[config.mk]
export PLATFORM = asap7
export DESIGN_NAME = sqrt_combine
export DESIGN_NICKNAME = d
export VERILOG_FILES = /design/src/rtl/sqrt_combine_pkg.sv /design/src/rtl/sqrt_combine_gf16_mul.sv /design/src/rtl/sqrt_combine.sv
export SDC_FILE = /design/constraint.sdc
export NUM_CORES = 2
export LEC_CHECK = 0
export BUFFER_PORTS_ARGS = -buffer_cell BUFx3_ASAP7_75t_R
export CAP_MARGIN = 20
export CORE_ASPECT_RATIO = 0.6
export CORE_MARGIN = 1
export CORE_UTILIZATION = 65
export CORNER = TC
export CTS_BUF_LIST = BUFx8_ASAP7_75t_R
export DETAILED_ROUTE_END_ITERATION = 8
export PLACE_DENSITY = 0.93
export SETUP_SLACK_MARGIN = 2.0
export SYNTH_ARGS = -nofsm -noshare
export SYNTH_HDL_FRONTEND = slang
export SYNTH_SLANG_ARGS = --single-unit
[constraint.sdc]
# times in ps, capacitances in fF
create_clock -name clk -period 4130 [get_ports clk]
set_input_delay 0 -clock clk [delete_from_list [all_inputs] [get_ports clk]]
set_output_delay 0 -clock clk [all_outputs]
set_load 3 [all_outputs]
[src/rtl/sqrt_combine_pkg.sv]
`default_nettype none
// ============================================================================
// Module      : sqrt_combine_pkg
// Description : Shared definitions for the sqrt_combine block: default field
//               and polynomial sizes, FSM state encoding and a helper macro
//               for selecting one coefficient out of a packed polynomial bus.
// Revision    : 1.0 - initial release
// ============================================================================

// Select coefficient k (power of x) of width w from a packed polynomial bus.
`ifndef SC_COEF
`define SC_COEF(bus, k, w) bus[(w)*(k) +: (w)]
`endif

package sqrt_combine_pkg;

    // Default GF(2^16) coefficient width and polynomial length (deg g(x)).
    localparam int          COEF_W_DEF     = 16;
    localparam int          NCOEF_DEF      = 9;
    // Low 16 bits of x^16 + x^5 + x^3 + x + 1.
    localparam logic [15:0] FIELD_POLY_DEF = 16'h002B;

    // Combine sequencer states.
    typedef enum logic [2:0] {
        ST_IDLE = 3'd0,
        ST_LOAD = 3'd1,
        ST_PREP = 3'd2,
        ST_MAC  = 3'd3,
        ST_ADD  = 3'd4,
        ST_DONE = 3'd5
    } state_t;

endpackage
`default_nettype wire

[src/rtl/sqrt_combine_gf16_mul.sv]
`default_nettype none
// ============================================================================
// Module      : gf16_mul
// Description : Combinational GF(2^COEF_W) multiplier. Forms the carry-less
//               product of i_a and i_b and reduces it by the field polynomial
//               (x^COEF_W term implicit) using an interleaved shift-and-add.
// Ports       : i_a, i_b - field elements (COEF_W bits)
//               o_p      - i_a * i_b mod FIELD_POLY (COEF_W bits)
// Revision    : 1.0 - initial release
// ============================================================================
module gf16_mul #(
    parameter int                COEF_W     = 16,
    parameter logic [COEF_W-1:0] FIELD_POLY = 16'h002B
) (
    input  logic [COEF_W-1:0] i_a,
    input  logic [COEF_W-1:0] i_b,
    output logic [COEF_W-1:0] o_p
);

    logic [COEF_W-1:0] w_acc;
    logic [COEF_W-1:0] w_sh;

    // w_sh walks through i_a * x^k mod f(x); reducing on every shift keeps the
    // partial product inside COEF_W bits, so no final reduction pass is needed.
    always_comb begin
        w_acc = '0;
        w_sh  = i_a;
        for (int k = 0; k < COEF_W; k++) begin
            if (i_b[k]) begin
                w_acc = w_acc ^ w_sh;
            end
            w_sh = {w_sh[COEF_W-2:0], 1'b0} ^ (w_sh[COEF_W-1] ? FIELD_POLY : '0);
        end
    end

    assign o_p = w_acc;

endmodule
`default_nettype wire

[src/rtl/sqrt_combine.sv]
`default_nettype none
// ============================================================================
// Module      : sqrt_combine
// Description : Forms R(x) = T0(x) + S(x)*T1(x) mod g(x), i.e. sqrt(T(x)) mod
//               g(x) for the Patterson decoder. T1(x)*S(x) mod g(x) is built
//               by coefficient-serial Horner evaluation over the coefficients
//               of T1, highest power first: acc <- acc*x + T1[i]*S  (mod g).
//               Each MAC cycle updates one accumulator coefficient using two
//               GF(2^16) multipliers.
// Ports       : clk, rst            - clock, asynchronous active-high reset
//               start               - begin an operation (sampled in IDLE)
//               first_fragment_in   - T0(x), coeff k at [COEF_W*k +: COEF_W]
//               second_fragment_in  - T1(x), same packing
//               sqrtx_in            - S(x) = sqrt(x) mod g(x), same packing
//               goppa_in            - g(x) coeffs 0..NCOEF-1, monic implicit
//               result_out          - R(x), held until the next ADD
//               busy                - high in every state except IDLE
//               combine_done        - one-cycle pulse in DONE
// Revision    : 1.0 - initial release
// ============================================================================
module sqrt_combine
    import sqrt_combine_pkg::*;
#(
    parameter int                COEF_W     = COEF_W_DEF,
    parameter int                NCOEF      = NCOEF_DEF,
    parameter logic [COEF_W-1:0] FIELD_POLY = COEF_W'(FIELD_POLY_DEF)
) (
    input  logic                    clk,
    input  logic                    rst,
    input  logic                    start,
    input  logic [COEF_W*NCOEF-1:0] first_fragment_in,
    input  logic [COEF_W*NCOEF-1:0] second_fragment_in,
    input  logic [COEF_W*NCOEF-1:0] sqrtx_in,
    input  logic [COEF_W*NCOEF-1:0] goppa_in,
    output logic [COEF_W*NCOEF-1:0] result_out,
    output logic                    busy,
    output logic                    combine_done
);

    localparam int M_W   = COEF_W * NCOEF;
    localparam int IDX_W = (NCOEF > 1) ? $clog2(NCOEF) : 1;

    localparam logic [IDX_W-1:0] c_LAST = IDX_W'(NCOEF - 1);
    localparam logic [IDX_W-1:0] c_ONE  = IDX_W'(1);

    // ------------------------------------------------------------------
    // State and operand registers
    // ------------------------------------------------------------------
    state_t            r_state;
    logic [M_W-1:0]    r_t0;
    logic [M_W-1:0]    r_t1;
    logic [M_W-1:0]    r_s;
    logic [M_W-1:0]    r_g;
    logic [M_W-1:0]    r_result;
    logic [COEF_W-1:0] r_acc [NCOEF];
    logic [COEF_W-1:0] r_top;      // acc[NCOEF-1] frozen for the whole *x pass
    logic [COEF_W-1:0] r_t;        // T1[i] for the current Horner step
    logic [IDX_W-1:0]  r_i;        // Horner step (T1 coefficient index)
    logic [IDX_W-1:0]  r_j;        // accumulator coefficient being updated

    // ------------------------------------------------------------------
    // Datapath: per-cycle coefficient selects and the two multipliers
    // ------------------------------------------------------------------
    logic [IDX_W-1:0]  w_jm1;
    logic [COEF_W-1:0] w_acc_prev;
    logic [COEF_W-1:0] w_g_j;
    logic [COEF_W-1:0] w_s_j;
    logic [COEF_W-1:0] w_prod_g;
    logic [COEF_W-1:0] w_prod_s;
    logic [COEF_W-1:0] w_acc_next;

    assign w_jm1 = r_j - c_ONE;
    assign w_g_j = `SC_COEF(r_g, r_j, COEF_W);
    assign w_s_j = `SC_COEF(r_s, r_j, COEF_W);

    // Multiplying acc by x shifts coefficients up one place; j==0 takes a zero.
    // Descending j means acc[j-1] has not yet been overwritten this pass.
    always_comb begin
        w_acc_prev = '0;
        if (r_j != '0) begin
            w_acc_prev = r_acc[w_jm1];
        end
    end

    // The x^NCOEF overflow term folds back as top*g(x) (characteristic 2,
    // so subtraction of g is the same XOR as addition).
    gf16_mul #(
        .COEF_W     (COEF_W),
        .FIELD_POLY (FIELD_POLY)
    ) u_mul_g (
        .i_a (r_top),
        .i_b (w_g_j),
        .o_p (w_prod_g)
    );

    gf16_mul #(
        .COEF_W     (COEF_W),
        .FIELD_POLY (FIELD_POLY)
    ) u_mul_s (
        .i_a (r_t),
        .i_b (w_s_j),
        .o_p (w_prod_s)
    );

    assign w_acc_next = w_acc_prev ^ w_prod_g ^ w_prod_s;

    // ------------------------------------------------------------------
    // Sequencer
    // ------------------------------------------------------------------
    always_ff @(posedge clk or posedge rst) begin
        if (rst) begin
            r_state  <= ST_IDLE;
            r_t0     <= '0;
            r_t1     <= '0;
            r_s      <= '0;
            r_g      <= '0;
            r_result <= '0;
            r_top    <= '0;
            r_t      <= '0;
            r_i      <= '0;
            r_j      <= '0;
            for (int k = 0; k < NCOEF; k++) begin
                r_acc[k] <= '0;
            end
        end else begin
            case (r_state)
                ST_IDLE: begin
                    if (start) begin
                        r_t0    <= first_fragment_in;
                        r_t1    <= second_fragment_in;
                        r_s     <= sqrtx_in;
                        r_g     <= goppa_in;
                        r_state <= ST_LOAD;
                    end
                end

                ST_LOAD: begin
                    for (int k = 0; k < NCOEF; k++) begin
                        r_acc[k] <= '0;
                    end
                    r_i     <= c_LAST;
                    r_state <= ST_PREP;
                end

                ST_PREP: begin
                    r_top   <= r_acc[NCOEF-1];
                    r_t     <= `SC_COEF(r_t1, r_i, COEF_W);
                    r_j     <= c_LAST;
                    r_state <= ST_MAC;
                end

                ST_MAC: begin
                    r_acc[r_j] <= w_acc_next;
                    if (r_j == '0) begin
                        if (r_i == '0) begin
                            r_state <= ST_ADD;
                        end else begin
                            r_i     <= r_i - c_ONE;
                            r_state <= ST_PREP;
                        end
                    end else begin
                        r_j <= w_jm1;
                    end
                end

                ST_ADD: begin
                    for (int k = 0; k < NCOEF; k++) begin
                        r_result[COEF_W*k +: COEF_W] <= r_acc[k] ^ r_t0[COEF_W*k +: COEF_W];
                    end
                    r_state <= ST_DONE;
                end

                ST_DONE: begin
                    r_state <= ST_IDLE;
                end

                default: begin
                    r_state <= ST_IDLE;
                end
            endcase
        end
    end

    // ------------------------------------------------------------------
    // Outputs
    // ------------------------------------------------------------------
    assign result_out   = r_result;
    assign busy         = (r_state != ST_IDLE);
    assign combine_done = (r_state == ST_DONE);

endmodule
`default_nettype wire

[asap7_excerpts/config.mk]
# Some lines of asap7/config.mk
# A value set with ?= is a default, which the design's own settings replace.
export DONT_USE_CELLS          = *x1p*_ASAP7* *xp*_ASAP7*
export DONT_USE_CELLS          += SDF* ICG*
export MIN_ROUTING_LAYER       ?= M2
export MIN_CLK_ROUTING_LAYER   ?= M4
export MAX_ROUTING_LAYER       ?= M7
[asap7_excerpts/tech.lef]
# Some lines of asap7/lef/asap7_tech_1x_201209.lef
LAYER M2
  TYPE ROUTING ;
  DIRECTION HORIZONTAL ;
  WIDTH 0.018 ;
  PITCH 0.045 0.036 ;
END M2
LAYER M3
  TYPE ROUTING ;
  DIRECTION VERTICAL ;
  PITCH 0.036 ;
  WIDTH 0.018 ;
END M3
LAYER M4
  TYPE ROUTING ;
  DIRECTION HORIZONTAL ;
  PITCH 0.048 ;
  WIDTH 0.024 ;
END M4
LAYER M5
  TYPE ROUTING ;
  DIRECTION VERTICAL ;
  PITCH 0.048 ;
  WIDTH 0.024 ;
END M5
LAYER M6
  TYPE ROUTING ;
  DIRECTION HORIZONTAL ;
  PITCH 0.064 ;
  WIDTH 0.032 ;
END M6
LAYER M7
  TYPE ROUTING ;
  DIRECTION VERTICAL ;
  PITCH 0.064 ;
  WIDTH 0.032 ;
  TYPE ROUTING ;
  DIRECTION VERTICAL ;
END M7
# Some lines of asap7/lef/asap7sc7p5t_28_R_1x_220121a.lef
SITE asap7sc7p5t
  CLASS CORE ;
  SIZE 0.054 BY 0.270 ;
END asap7sc7p5t
[asap7_excerpts/setRC.tcl]
# Some lines of asap7/setRC.tcl
# Resistance in kohm and capacitance in fF, per um of wire. Final timing uses extracted values instead.
set_layer_rc -layer M2 -resistance 4.62311E-02 -capacitance 1.84542E-01
set_layer_rc -layer M3 -resistance 3.63251E-02 -capacitance 1.53955E-01
set_layer_rc -layer M4 -resistance 2.03083E-02 -capacitance 1.89434E-01
set_layer_rc -layer M5 -resistance 1.93005E-02 -capacitance 1.71593E-01
set_layer_rc -layer M6 -resistance 1.18619E-02 -capacitance 1.76146E-01
set_layer_rc -layer M7 -resistance 1.25311E-02 -capacitance 1.47030E-01
set_wire_rc -signal -resistance 3.23151E-02 -capacitance 1.73323E-01
set_wire_rc -clock -resistance 5.13971E-02 -capacitance 1.44549E-01
[asap7_excerpts/cells.lib]
/* Parts of the Liberty data used for synthesis and timing (excerpt, values as in the source). It
   holds, for a selection of cell families, the type with the most total area after synthesis. It
   also covers part of the worst setup path after layout. Delay tables are given for some arcs of
   that path, cut to the rows and columns near its slews and loads. Where several tables fit an
   arc's edges, the slowest sets its delay; tables that set no delay on this path are left out. All
   files have the units and conditions of the first. Everything else is left out. */
/* asap7/lib/NLDM/asap7sc7p5t_AO_RVT_TT_nldm_211120.lib.gz */
library (asap7sc7p5t_AO_RVT_TT_nldm_211120) {
  delay_model : table_lookup;
  capacitive_load_unit (1,ff);
  leakage_power_unit : "1pW";
  time_unit : "1ps";
  voltage_unit : "1V";
  nom_temperature : 25;
  nom_voltage : 0.7;
  operating_conditions (PVT_0P7V_25C) {
    process : 1;
    temperature : 25;
    voltage : 0.7;
  }
  lu_table_template (delay_template_7x7_x1) {
    variable_1 : input_net_transition;
    variable_2 : total_output_net_capacitance;
  }
  cell (AO21x1_ASAP7_75t_R) {
    area : 0.08748;
    pin (Y) {
      direction : output;
      function : "(A1 * A2) + (B)";
      timing () {
        related_pin : "B";
        timing_sense : positive_unate;
        timing_type : combinational;
        when : "(!A1 * A2)";
        cell_fall (delay_template_7x7_x1) {
          index_1 ("40, 80");
          index_2 ("2.88, 5.76");
          values ( \
            "37.433, 47.1668", \
            "43.9538, 53.8348" \
          );
        }
      }
    }
    pin (A1) {
      direction : input;
      capacitance : 0.556025;
      rise_capacitance : 0.556025;
      fall_capacitance : 0.547479;
    }
    pin (A2) {
      direction : input;
      capacitance : 0.57002;
      rise_capacitance : 0.57002;
      fall_capacitance : 0.56961;
    }
    pin (B) {
      direction : input;
      capacitance : 0.570737;
      rise_capacitance : 0.56451;
      fall_capacitance : 0.570737;
    }
  }
}
/* asap7/lib/NLDM/asap7sc7p5t_INVBUF_RVT_TT_nldm_220122.lib.gz */
library (asap7sc7p5t_INVBUF_RVT_TT_nldm_211120) {
  lu_table_template (delay_template_7x7_x1) {
    variable_1 : input_net_transition;
    variable_2 : total_output_net_capacitance;
  }
  cell (BUFx10_ASAP7_75t_R) {
    area : 0.20412;
    pin (Y) {
      direction : output;
      function : "A";
      timing () {
        related_pin : "A";
        timing_sense : positive_unate;
        timing_type : combinational;
        cell_rise (delay_template_7x7_x1) {
          index_1 ("160, 320");
          index_2 ("46.08, 92.16, 184.32, 368.64");
          values ( \
            "71.3263, 90.4453, 128.637, 204.205", \
            "87.8187, 106.78, 144.551, 220.366" \
          );
        }
      }
    }
    pin (A) {
      direction : input;
      capacitance : 1.20694;
      rise_capacitance : 1.20694;
      fall_capacitance : 1.20673;
    }
  }
}
/* asap7/lib/NLDM/asap7sc7p5t_OA_RVT_TT_nldm_211120.lib.gz */
library (asap7sc7p5t_OA_RVT_TT_nldm_211120) {
  lu_table_template (delay_template_7x7_x1) {
    variable_1 : input_net_transition;
    variable_2 : total_output_net_capacitance;
  }
  cell (OA21x2_ASAP7_75t_R) {
    area : 0.10206;
    leakage_power () {
      value : 177.822;
    }
    pin (Y) {
      direction : output;
      function : "(A1 * B) + (A2 * B)";
      timing () {
        related_pin : "A1";
        timing_sense : positive_unate;
        timing_type : combinational;
        cell_rise (delay_template_7x7_x1) {
          index_1 ("40, 80, 160, 320");
          index_2 ("1.44, 2.88, 5.76");
          values ( \
            "31.4207, 35.1185, 41.488", \
            "39.0918, 42.889, 49.3248", \
            "49.5126, 53.5061, 60.0619", \
            "62.9081, 67.4055, 74.4146" \
          );
        }
      }
    }
    pin (A1) {
      direction : input;
      capacitance : 0.554684;
      rise_capacitance : 0.547145;
      fall_capacitance : 0.554684;
    }
    pin (A2) {
      direction : input;
      capacitance : 0.584891;
      rise_capacitance : 0.583924;
      fall_capacitance : 0.584891;
    }
    pin (B) {
      direction : input;
      capacitance : 0.572654;
      rise_capacitance : 0.572654;
      fall_capacitance : 0.565111;
    }
  }
}
/* asap7/lib/NLDM/asap7sc7p5t_SEQ_RVT_TT_nldm_220123.lib */
library (asap7sc7p5t_SEQ_RVT_TT_nldm_220123) {
  lu_table_template (delay_template_7x7) {
    variable_1 : input_net_transition;
    variable_2 : total_output_net_capacitance;
  }
  cell (DFFASRHQNx1_ASAP7_75t_R) {
    area : 0.37908;
    leakage_power () {
      value : 288.555;
    }
    pin (QN) {
      direction : output;
      function : "IQN";
      timing () {
        related_pin : "CLK";
        timing_sense : non_unate;
        timing_type : rising_edge;
        cell_rise (delay_template_7x7) {
          index_1 ("5, 10, 20");
          index_2 ("2.88, 5.76, 11.52, 23.04");
          values ( \
            "65.0016, 79.1087, 103.387, 149.391", \
            "66.7304, 80.8384, 105.117, 151.12", \
            "70.0939, 84.197, 108.496, 154.343" \
          );
        }
      }
    }
    pin (CLK) {
      direction : input;
      capacitance : 0.462899;
      rise_capacitance : 0.462899;
      fall_capacitance : 0.461096;
    }
    pin (D) {
      direction : input;
      capacitance : 0.561679;
      rise_capacitance : 0.561679;
      fall_capacitance : 0.558755;
    }
    pin (RESETN) {
      direction : input;
      capacitance : 0.73979;
      rise_capacitance : 0.73979;
      fall_capacitance : 0.737324;
    }
    pin (SETN) {
      direction : input;
      capacitance : 1.07945;
      rise_capacitance : 1.07724;
      fall_capacitance : 1.07945;
    }
    ff (IQN,IQNN) {
      clear : "!SETN";
      clocked_on : "CLK";
      next_state : "!D";
      preset : "!RESETN";
    }
  }
}
/* asap7/lib/NLDM/asap7sc7p5t_SIMPLE_RVT_TT_nldm_211120.lib.gz */
library (asap7sc7p5t_SIMPLE_RVT_TT_nldm_211120) {
  lu_table_template (delay_template_7x7_x1) {
    variable_1 : input_net_transition;
    variable_2 : total_output_net_capacitance;
  }
  cell (NAND2x1_ASAP7_75t_R) {
    area : 0.08748;
    leakage_power () {
      value : 91.2355;
    }
    pin (Y) {
      direction : output;
      function : "(!A) + (!B)";
    }
    pin (A) {
      direction : input;
      capacitance : 0.990183;
      rise_capacitance : 0.990183;
      fall_capacitance : 0.953971;
    }
    pin (B) {
      direction : input;
      capacitance : 0.990331;
      rise_capacitance : 0.988843;
      fall_capacitance : 0.990331;
    }
  }
  cell (NOR2x1_ASAP7_75t_R) {
    area : 0.08748;
    pin (Y) {
      direction : output;
      function : "(!A * !B)";
      timing () {
        related_pin : "A";
        timing_sense : negative_unate;
        timing_type : combinational;
        cell_fall (delay_template_7x7_x1) {
          index_1 ("80, 160, 320");
          index_2 ("1.44, 2.88, 5.76");
          values ( \
            "29.4085, 37.7984, 50.833", \
            "39.8485, 51.2644, 69.1063", \
            "54.3711, 69.6452, 93.8672" \
          );
        }
      }
    }
    pin (A) {
      direction : input;
      capacitance : 1.00136;
      rise_capacitance : 0.963743;
      fall_capacitance : 1.00136;
    }
    pin (B) {
      direction : input;
      capacitance : 1.01718;
      rise_capacitance : 1.01718;
      fall_capacitance : 1.01471;
    }
  }
  cell (OR3x1_ASAP7_75t_R) {
    area : 0.08748;
    pin (Y) {
      direction : output;
      function : "(A) + (B) + (C)";
      timing () {
        related_pin : "B";
        timing_sense : positive_unate;
        timing_type : combinational;
        cell_rise (delay_template_7x7_x1) {
          index_1 ("160, 320");
          index_2 ("1.44, 2.88");
          values ( \
            "38.7073, 44.6286", \
            "47.1063, 53.3978" \
          );
        }
      }
    }
    pin (A) {
      direction : input;
      capacitance : 0.591509;
      rise_capacitance : 0.591509;
      fall_capacitance : 0.589412;
    }
    pin (B) {
      direction : input;
      capacitance : 0.553062;
      rise_capacitance : 0.541743;
      fall_capacitance : 0.553062;
    }
    pin (C) {
      direction : input;
      capacitance : 0.553348;
      rise_capacitance : 0.540973;
      fall_capacitance : 0.553348;
    }
  }
  cell (XNOR2x2_ASAP7_75t_R) {
    area : 0.16038;
    leakage_power () {
      value : 236.537;
    }
    pin (Y) {
      direction : output;
      function : "(A * B) + (!A * !B)";
      timing () {
        related_pin : "A";
        timing_sense : negative_unate;
        timing_type : combinational;
        when : "!B";
        cell_rise (delay_template_7x7_x1) {
          index_1 ("5, 10, 20, 40");
          index_2 ("1.44, 2.88");
          values ( \
            "28.9337, 32.2517", \
            "30.276, 33.5852", \
            "32.8098, 36.1155", \
            "36.9053, 40.2208" \
          );
        }
      }
    }
    pin (A) {
      direction : input;
      capacitance : 0.972655;
      rise_capacitance : 0.968393;
      fall_capacitance : 0.972655;
    }
    pin (B) {
      direction : input;
      capacitance : 0.940348;
      rise_capacitance : 0.940348;
      fall_capacitance : 0.83577;
    }
  }
}
* Word level (Yosys, flattened, before mapping) *
Cells that the tools add are included.

cells by class
  add/subtract/negate cells = 2
  $lt $le $gt $ge = 3
  equality and inequality tests = 9
  shift-type cells = 3
  muxes and demuxes = 79
  bitwise gates (word level) = 73
  reductions and logical operators = 12

operators with widths
  cell                   count
  $xor A16 B16 Y16       71
  $mux W16               36
  $shiftx A144 B9 Y16    3
  $pmux W144 S2          1
  $mux W6                30
  $bwmux W144            1
  $bmux W16 S4           1
  $demux W16 S4          1
  $pmux W4 S2            2
  $pmux W3 S5            1
  $mux W4                3
  $ge A5 B5 Y1 const B   2
  $not A4 Y5             2
  $mux W3                3
  $logic_not A4 Y1       2
  $ne A2 B2 Y1 const B   4
  $sub A4 B1 Y4 const B  2
  $eq A3 B2 Y1 const B   2
  $eq A3 B3 Y1 const B   2
  $reduce_and A2 Y1      3
  $lt A5 B1 Y1 const B   1
  $reduce_bool A2 Y1     2
  $reduce_bool A4 Y1     1
  $eq A3 B1 Y1 const B   1
  4 further kinds        4

storage, ports and cells
  register bits = 907
  input port bits = 579
  output and inout bits = 146

* Logic depth before layout (Yosys ltp) *
  depth after elaboration = 36
  gate-level depth with buffers = 16

* Modules after synthesis *
Synthesis repeated with hierarchy kept, for this count alone.

second synthesis, totals
  cells, all modules = 5618
  area, all modules = 823.843 µm²

modules (own cells, without submodules)
  module               times used  cells an instance  area an instance (µm²)  sequential area each (µm²)
  sqrt_combine         1           4384               670.782                 343.826
  gf16_mul at u_mul_g  1           639                78.193                  0.000
  gf16_mul at u_mul_s  1           595                74.868                  0.000

* Worst setup path after synthesis *
No wires, ideal clock.

  kind = register to register
  start = register r_j[1]
  end = register r_acc[102] (netlist bit)
  setup time = 19.0 ps
  arrival time = 474.9 ps
  slack = 3636.2 ps
  cell stages (with the launch flop) = 16
  path buffers = 4
  clock period less this slack = 493.8 ps
  path through = DFFASRHQNx1 > BUFx12f > BUFx12f > BUFx12f > NOR2x1 > AO21x1 > AOI211x1 > BUFx3 > OR3x1 > XOR2x2 > XNOR2x1 > XNOR2x1 > XNOR2x1 > XNOR2x1 > XNOR2x1 > OA21x2

on the way
  cells in the longest elaborated chain, start to end = 36
  elaborated cells between the ends (all ways) = 81
  classes of those cells = add/sub: 1; order compare: 2; shift: 2; mux: 40; bitwise: 34; reduce/logical: 2

RTL lines
  element                               RTL line                     text
  from (decl)                           sqrt_combine.sv:59           logic [IDX_W-1:0] r_j;
  from (signal assigned)                sqrt_combine.sv:148          r_j <= c_LAST;
  from (signal assigned)                sqrt_combine.sv:162          r_j <= w_jm1;
  $shiftx A144 B9 Y16 (no source line)  -
  $mux W16                              sqrt_combine_gf16_mul.sv:29  if (i_b[k]) begin
  $xor A16 B16 Y16                      sqrt_combine_gf16_mul.sv:30  w_acc = w_acc ^ w_sh;
  $mux W16                              sqrt_combine_gf16_mul.sv:29
  $xor A16 B16 Y16                      sqrt_combine_gf16_mul.sv:30
  $mux W16                              sqrt_combine_gf16_mul.sv:29
  $xor A16 B16 Y16                      sqrt_combine_gf16_mul.sv:30
  $mux W16                              sqrt_combine_gf16_mul.sv:29
  (+19 left out)                        -
  $mux W16                              sqrt_combine_gf16_mul.sv:29
  $xor A16 B16 Y16                      sqrt_combine_gf16_mul.sv:30
  $mux W16                              sqrt_combine_gf16_mul.sv:29
  $xor A16 B16 Y16                      sqrt_combine_gf16_mul.sv:30
  $mux W16                              sqrt_combine_gf16_mul.sv:29
  $xor A16 B16 Y16 (2 in a row)         sqrt_combine.sv:105          assign w_acc_next = w_acc_prev ^ w_prod_g ^ w_prod_s;
  $bwmux W144 (*)                       sqrt_combine.sv:153          r_acc[r_j] <= w_acc_next;
  $pmux W144 S2 (*)                     sqrt_combine.sv:126          case (r_state)
  to (signal, indexed assignment)       sqrt_combine.sv:153
  to (decl)                             sqrt_combine.sv:55           logic [COEF_W-1:0] r_acc [NCOEF];

Every way passes the cells marked *; elsewhere a longest branch is shown, timed or not. The select of a mux whose other input is x is not followed.
A chain may end at the register's enable or synchronous reset.

* Final worst setup path *
  start = register r_j[1]
  end = register r_acc[125] (netlist bit)

Same word-level chain as after synthesis.

* Cells and area after synthesis, for the excerpt's cell types *
instances and area
  library cell      count  area of all instances (µm²)
  DFFASRHQNx1       907    343.826
  OA21x2            997    101.754
  XNOR2x2           323    51.803
  NAND2x1           540    47.239
  OR3x1             483    42.253
  AO21x1            389    34.030
  NOR2x1            162    14.172
  other types (34)  1945   203.201
  all cells         5746   838.277

* Slew, load and delay along the final worst setup path *
With extracted wires. A load is pins plus wire; the timer also models wire resistance, so a delay can differ from the table's value at that load.

launch
  kind = register to register
  clock arrival at the launching flip-flop = 113.4 ps

arcs
  library cell  pins       edges         input wire delay (ps)  slew at the input (ps)  fanout  output load (fF)  cell delay (ps)  output arrival (ps)
  DFFASRHQNx1   CLK -> QN  rise -> rise  0.0                    18.9                    4       6.62              86.9             200.3
  BUFx6f        A -> Y     rise -> rise  1.6                    72.7                    124     126.57            76.4             278.3
  BUFx10        A -> Y     rise -> rise  88.4                   334.8                   133     129.06            89.8             456.5
  NOR2x1        A -> Y     rise -> fall  107.5                  349.7                   1       1.83              61.4             625.4
  AO21x1        B -> Y     fall -> fall  0.3                    68.9                    1       3.17              42.9             668.7
  AOI211x1      A2 -> Y    fall -> rise  0.6                    31.3                    16      16.48             107.1            776.4
  OR3x1         B -> Y     rise -> rise  8.3                    237.0                   1       1.71              43.8             828.5
  XNOR2x2       A -> Y     rise -> fall  0.4                    22.1                    1       1.26              38.5             867.4
  XNOR2x2       A -> Y     fall -> rise  0.1                    11.3                    1       1.72              31.2             898.6
  XNOR2x2       B -> Y     rise -> fall  0.2                    13.7                    1       2.64              39.4             938.3
  XNOR2x1       A -> Y     fall -> fall  0.5                    16.5                    1       2.64              27.1             965.8
  XNOR2x1       A -> Y     fall -> fall  0.6                    25.3                    2       3.83              33.0             999.4
  XNOR2x1       A -> Y     fall -> rise  0.9                    32.0                    8       8.72              49.8             1050.2
  OA21x2        A1 -> Y    rise -> rise  0.6                    85.4                    1       0.93              38.4             1089.2

end of the path
  arrival time = 1089.3 ps
  data required time = 4219.8 ps
  slack = 3130.5 ps

==> flow_summary.yaml <==
cells_and_area:
  drive_above_1_share_pct: 58.9
  nFillCells: 1981
  diodes: 0
  nets: 10900
  syn2layout_area_growth_pct: 40.7
synth:
  ys_warn_count: 1
  synth_simple_gate_area_share_pct: 14.4
  synth_compound_area_share_pct: 22.6
  ys_top_cells_by_area: "DFFASRHQNx1 (41%), OA21x2 (12%), XNOR2x2 (6.2%), NAND2x1 (5.6%), OR3x1 (5.0%)"
  synth_adder_area_share_pct: 0
  yosys.area.top_type: "DFFASRHQNx1"
  yosysSeqAreaShare_pct: 41.0
  synth_top_area_share_pct: 41.0
  synth.distinct_cells: 41
  synthesis.area_um2: 838
  ys_ff_latch: 907
  synth_area_per_cell_um2: 0.146
  synth_xor_area_share_pct: 15.1
  synth_comb_area_leader: "compound AO/OA/AOI/OAI gates"
  synthCells: 5746
worst_setup_path:
  cpMaxStageDelayCell: "AOI211x1"
  reg2reg_depth: 13
  r2r-start: "r_j[1]$_DFFE_PP0P_"
  critPathCaptureType: "flop"
  critPathLaunchType: "flop"
  arrival_ps: 1089
  slowest_delay_ps: 107
  cp_max_fo: 133
  cp.required_ps: 4220
  r2r_slack_ps: 3130
  reg2reg_to: "r_acc[125]$_DFFE_PP0P_"
  crit_chain: "BUFx6f -> BUFx10 -> NOR2x1 -> AO21x1 -> AOI211x1 -> OR3x1 -> XNOR2x2 -> XNOR2x2 -> XNOR2x2 -> XNOR2x1 -> XNOR2x1 -> XNOR2x1 -> OA21x2"
  path_class: "flop to flop"
floorplanning:
  start_util_pct: 65.7
  core_area_um2: 1280
  io_pins: 725
  die_x_um: 48.4
  num_rows: 102
  dieArea_um2: 1440
  die_h_um: 29.8
drt:
  drc_errors: 0
  drt_iter0_drc: 5353
  postRouteAntennaNets: 0
  drt-total-wl_mm: 46.4
  drtPass1Iterations: 9
  vias_per_cell: 9.58
  wl_per_cell_um: 4.36
  vias: 102000
min_path:
  hold_path_class: "primary input to flop"
  hold_start: "goppa_in[95]"
  worstHoldEndpoint: "r_g[95]$_DFFE_PP0P_"
  hold-path-cell-count: 5
sta:
  clock.fmax_ghz: 1.00
  holdWs_ps: -36.9
  max_slew.worst_pin.slew_ps: 408
  timing.final.crit_share_pct: 24.2
  setup_viol: 0
  final_max_slew_viol_count: 357
  hold_viol_final: 57
  finalSetupTns_ps: 0
  rsz0062_at_grt: "false"
  clock_skew_ps: 15.3
  slew_headroom_pct: -27.6
  min_period_ps: 1000
run:
  drv_cap: 0
global_routing:
  grt_overflow: 0
  grt_use_total_pct: 25.4
  grt_use_m2_pct: 48.4
  grt_pass1_vias: 68300
  grt_busiest_layer: "M3"
  use_m4_pct: 17.1
  gr-usage-m3_pct: 49.7
  grt_start_max_net_pins: 155
  grt_pass1_wl_mm: 44.2
cts:
  htree_levels: 3
  cts.clk_slew.worst_paths_ps: 20
  clock-root-buffer: "BUFx8"
  cts.sinks: 907
  cts_buffer_depth: 3
  cts_buffers: 97
  cts_setup_buffers: 0
  cts_tree: "built"
  postCtsHoldBufs: 1479
  clkLatencyLatePin_ps: 118
run_status:
  status: "complete, but fails checks"
  failed_checks: "negative hold slack, max-slew violations"
place:
  finalWeightedCongestion: 0.742
  portBuffers: 724
  hpwl_mm: 18.2
Yosys cell counts, drive strengths merged:
master     count
AOI21         15
DFFASRHQN    907
NOR3           1
AO22          16
OR2           54
XNOR2        505
AO21         389
NOR2         168
OA211        177
TIEHI          1
OA21         997
AO222         10
OAI22          1
NAND2        540
AND4           1
AOI22          1
OR3          483
BUF          457
AO221          3
XOR2         265
AO32           8
AOI211        43
AND3          17
OA22           2
OR4            7
AND2          99
OA31          12
INV          435
OAI21        132
layout make-up:
class                           count  area [um^2]  area share [%]
Inverter                          435         19.1            1.62
Sequential cell                   907          344            29.1
Tie cell                          907         39.7            3.36
Multi-Input combinational cell   3946          437            37.0
Tap cell                          256         7.46           0.633
Clock buffer                      118         20.6            1.75
Timing Repair Buffer             4034          309            26.2
Clock inverter                     49         3.13           0.266
worst max path at each step:
| stage | startpoint | endpoint | cells after the start |
|---|---|---|---|
| after floorplan | rst | r_acc[0]$_DFFE_PP0P_ | 1 |
| after global placement | r_j[1]$_DFFE_PP0P_ | r_acc[113]$_DFFE_PP0P_ | 13 |
| after detailed placement | r_j[0]$_DFFE_PP0P_ | r_acc[76]$_DFFE_PP0P_ | 12 |
| after CTS | r_j[0]$_DFFE_PP0P_ | r_acc[44]$_DFFE_PP0P_ | 12 |
| after global routing | r_j[1]$_DFFE_PP0P_ | r_acc[125]$_DFFE_PP0P_ | 13 |
| final | r_j[1]$_DFFE_PP0P_ | r_acc[125]$_DFFE_PP0P_ | 13 |
state kept, by name, indices dropped and copies added, names as in the netlist:
signal,cells
r_acc,144
r_g,144
r_s,144
r_t0,144
r_t1,144
result_out,144
r_t,16
r_top,16
r_i,4
r_j,4
r_state,3
routing by layer:
| metal | part of all wire, % | routed length (um) | vias up |
|---|---|---|---|
| M1 | - | - | 27000 |
| M2 | 16 | 7220 | 45100 |
| M3 | 42 | 19400 | 20100 |
| M4 | 22 | 10200 | 8002 |
| M5 | 17 | 8030 | 1399 |
| M6 | 2.2 | 1010 | 294 |
| M7 | 1.2 | 568 | - |
worst max-delay path: cells and delay by family (launching register included):
family	cells	cell delay, ps
xor+xnor	6	219
compound gates	3	188
buf+inv	2	166
simple gates	2	105
flops	1	87
layout by cell type, fill, tap and decap left out, types with 2 or more instances in the layout:
| cell | Yosys | routed |
|---|---|---|
| BUFx2 | 359 | 3255 |
| OA21x2 | 997 | 997 |
| DFFASRHQNx1 | 907 | 907 |
| TIEHIx1 | 1 | 907 |
| BUFx3 | 51 | 753 |
| NAND2x1 | 540 | 539 |
| OR3x1 | 483 | 483 |
| INVx1 | 433 | 465 |
| AO21x1 | 389 | 389 |
| XNOR2x2 | 323 | 323 |
| XOR2x2 | 253 | 253 |
| XNOR2x1 | 182 | 182 |
| OA211x2 | 177 | 177 |
| NOR2x1 | 162 | 162 |
| OAI21x1 | 132 | 132 |
| BUFx8 | 0 | 119 |
| AND2x2 | 97 | 97 |
| OR2x2 | 52 | 52 |
| AOI211x1 | 43 | 43 |
| AND3x1 | 16 | 16 |
| AOI21x1 | 15 | 15 |
| AO22x2 | 15 | 15 |
| OA31x2 | 12 | 12 |
| XOR2x1 | 12 | 12 |
| BUFx6f | 30 | 11 |
| AO222x2 | 10 | 10 |
| INVx2 | 2 | 8 |
| AO32x1 | 8 | 8 |
| OR4x1 | 7 | 7 |
| BUFx10 | 0 | 7 |
| NOR2x2 | 6 | 6 |
| INVx3 | 0 | 5 |
| BUFx24 | 0 | 5 |
| AO221x1 | 3 | 3 |
| INVx4 | 0 | 3 |
| AND2x4 | 2 | 2 |
| OR2x6 | 2 | 2 |
| OA22x2 | 2 | 2 |
kinds of logic after synthesis:
kind of cell	Yosys count
flip-flops	907
other	1
AO/OA/AOI/OAI	1806
buffers and inverters	892
AND/OR/NAND/NOR	1370
XOR/XNOR	770
per-stage QoR:
step           std cells  hold slack, ps  setup WS, ps  cell area [um^2]  utilization (%)
2_1_floorplan       6652            10.7          1583               878                -
3_3_place_gp        7223            22.3          3352               916             71.8
3_5_place_dp        7223            22.4          3344               916             71.8
4_1_cts             8869           -87.8          3336              1050             82.1
5_1_grt            10700           -39.0          3245              1180             92.5
6_report           10700           -36.9          3130              1180             92.5
Power is not shown: default switching activity piles up to over one toggle a cycle in this logic, so the estimate is an artifact.
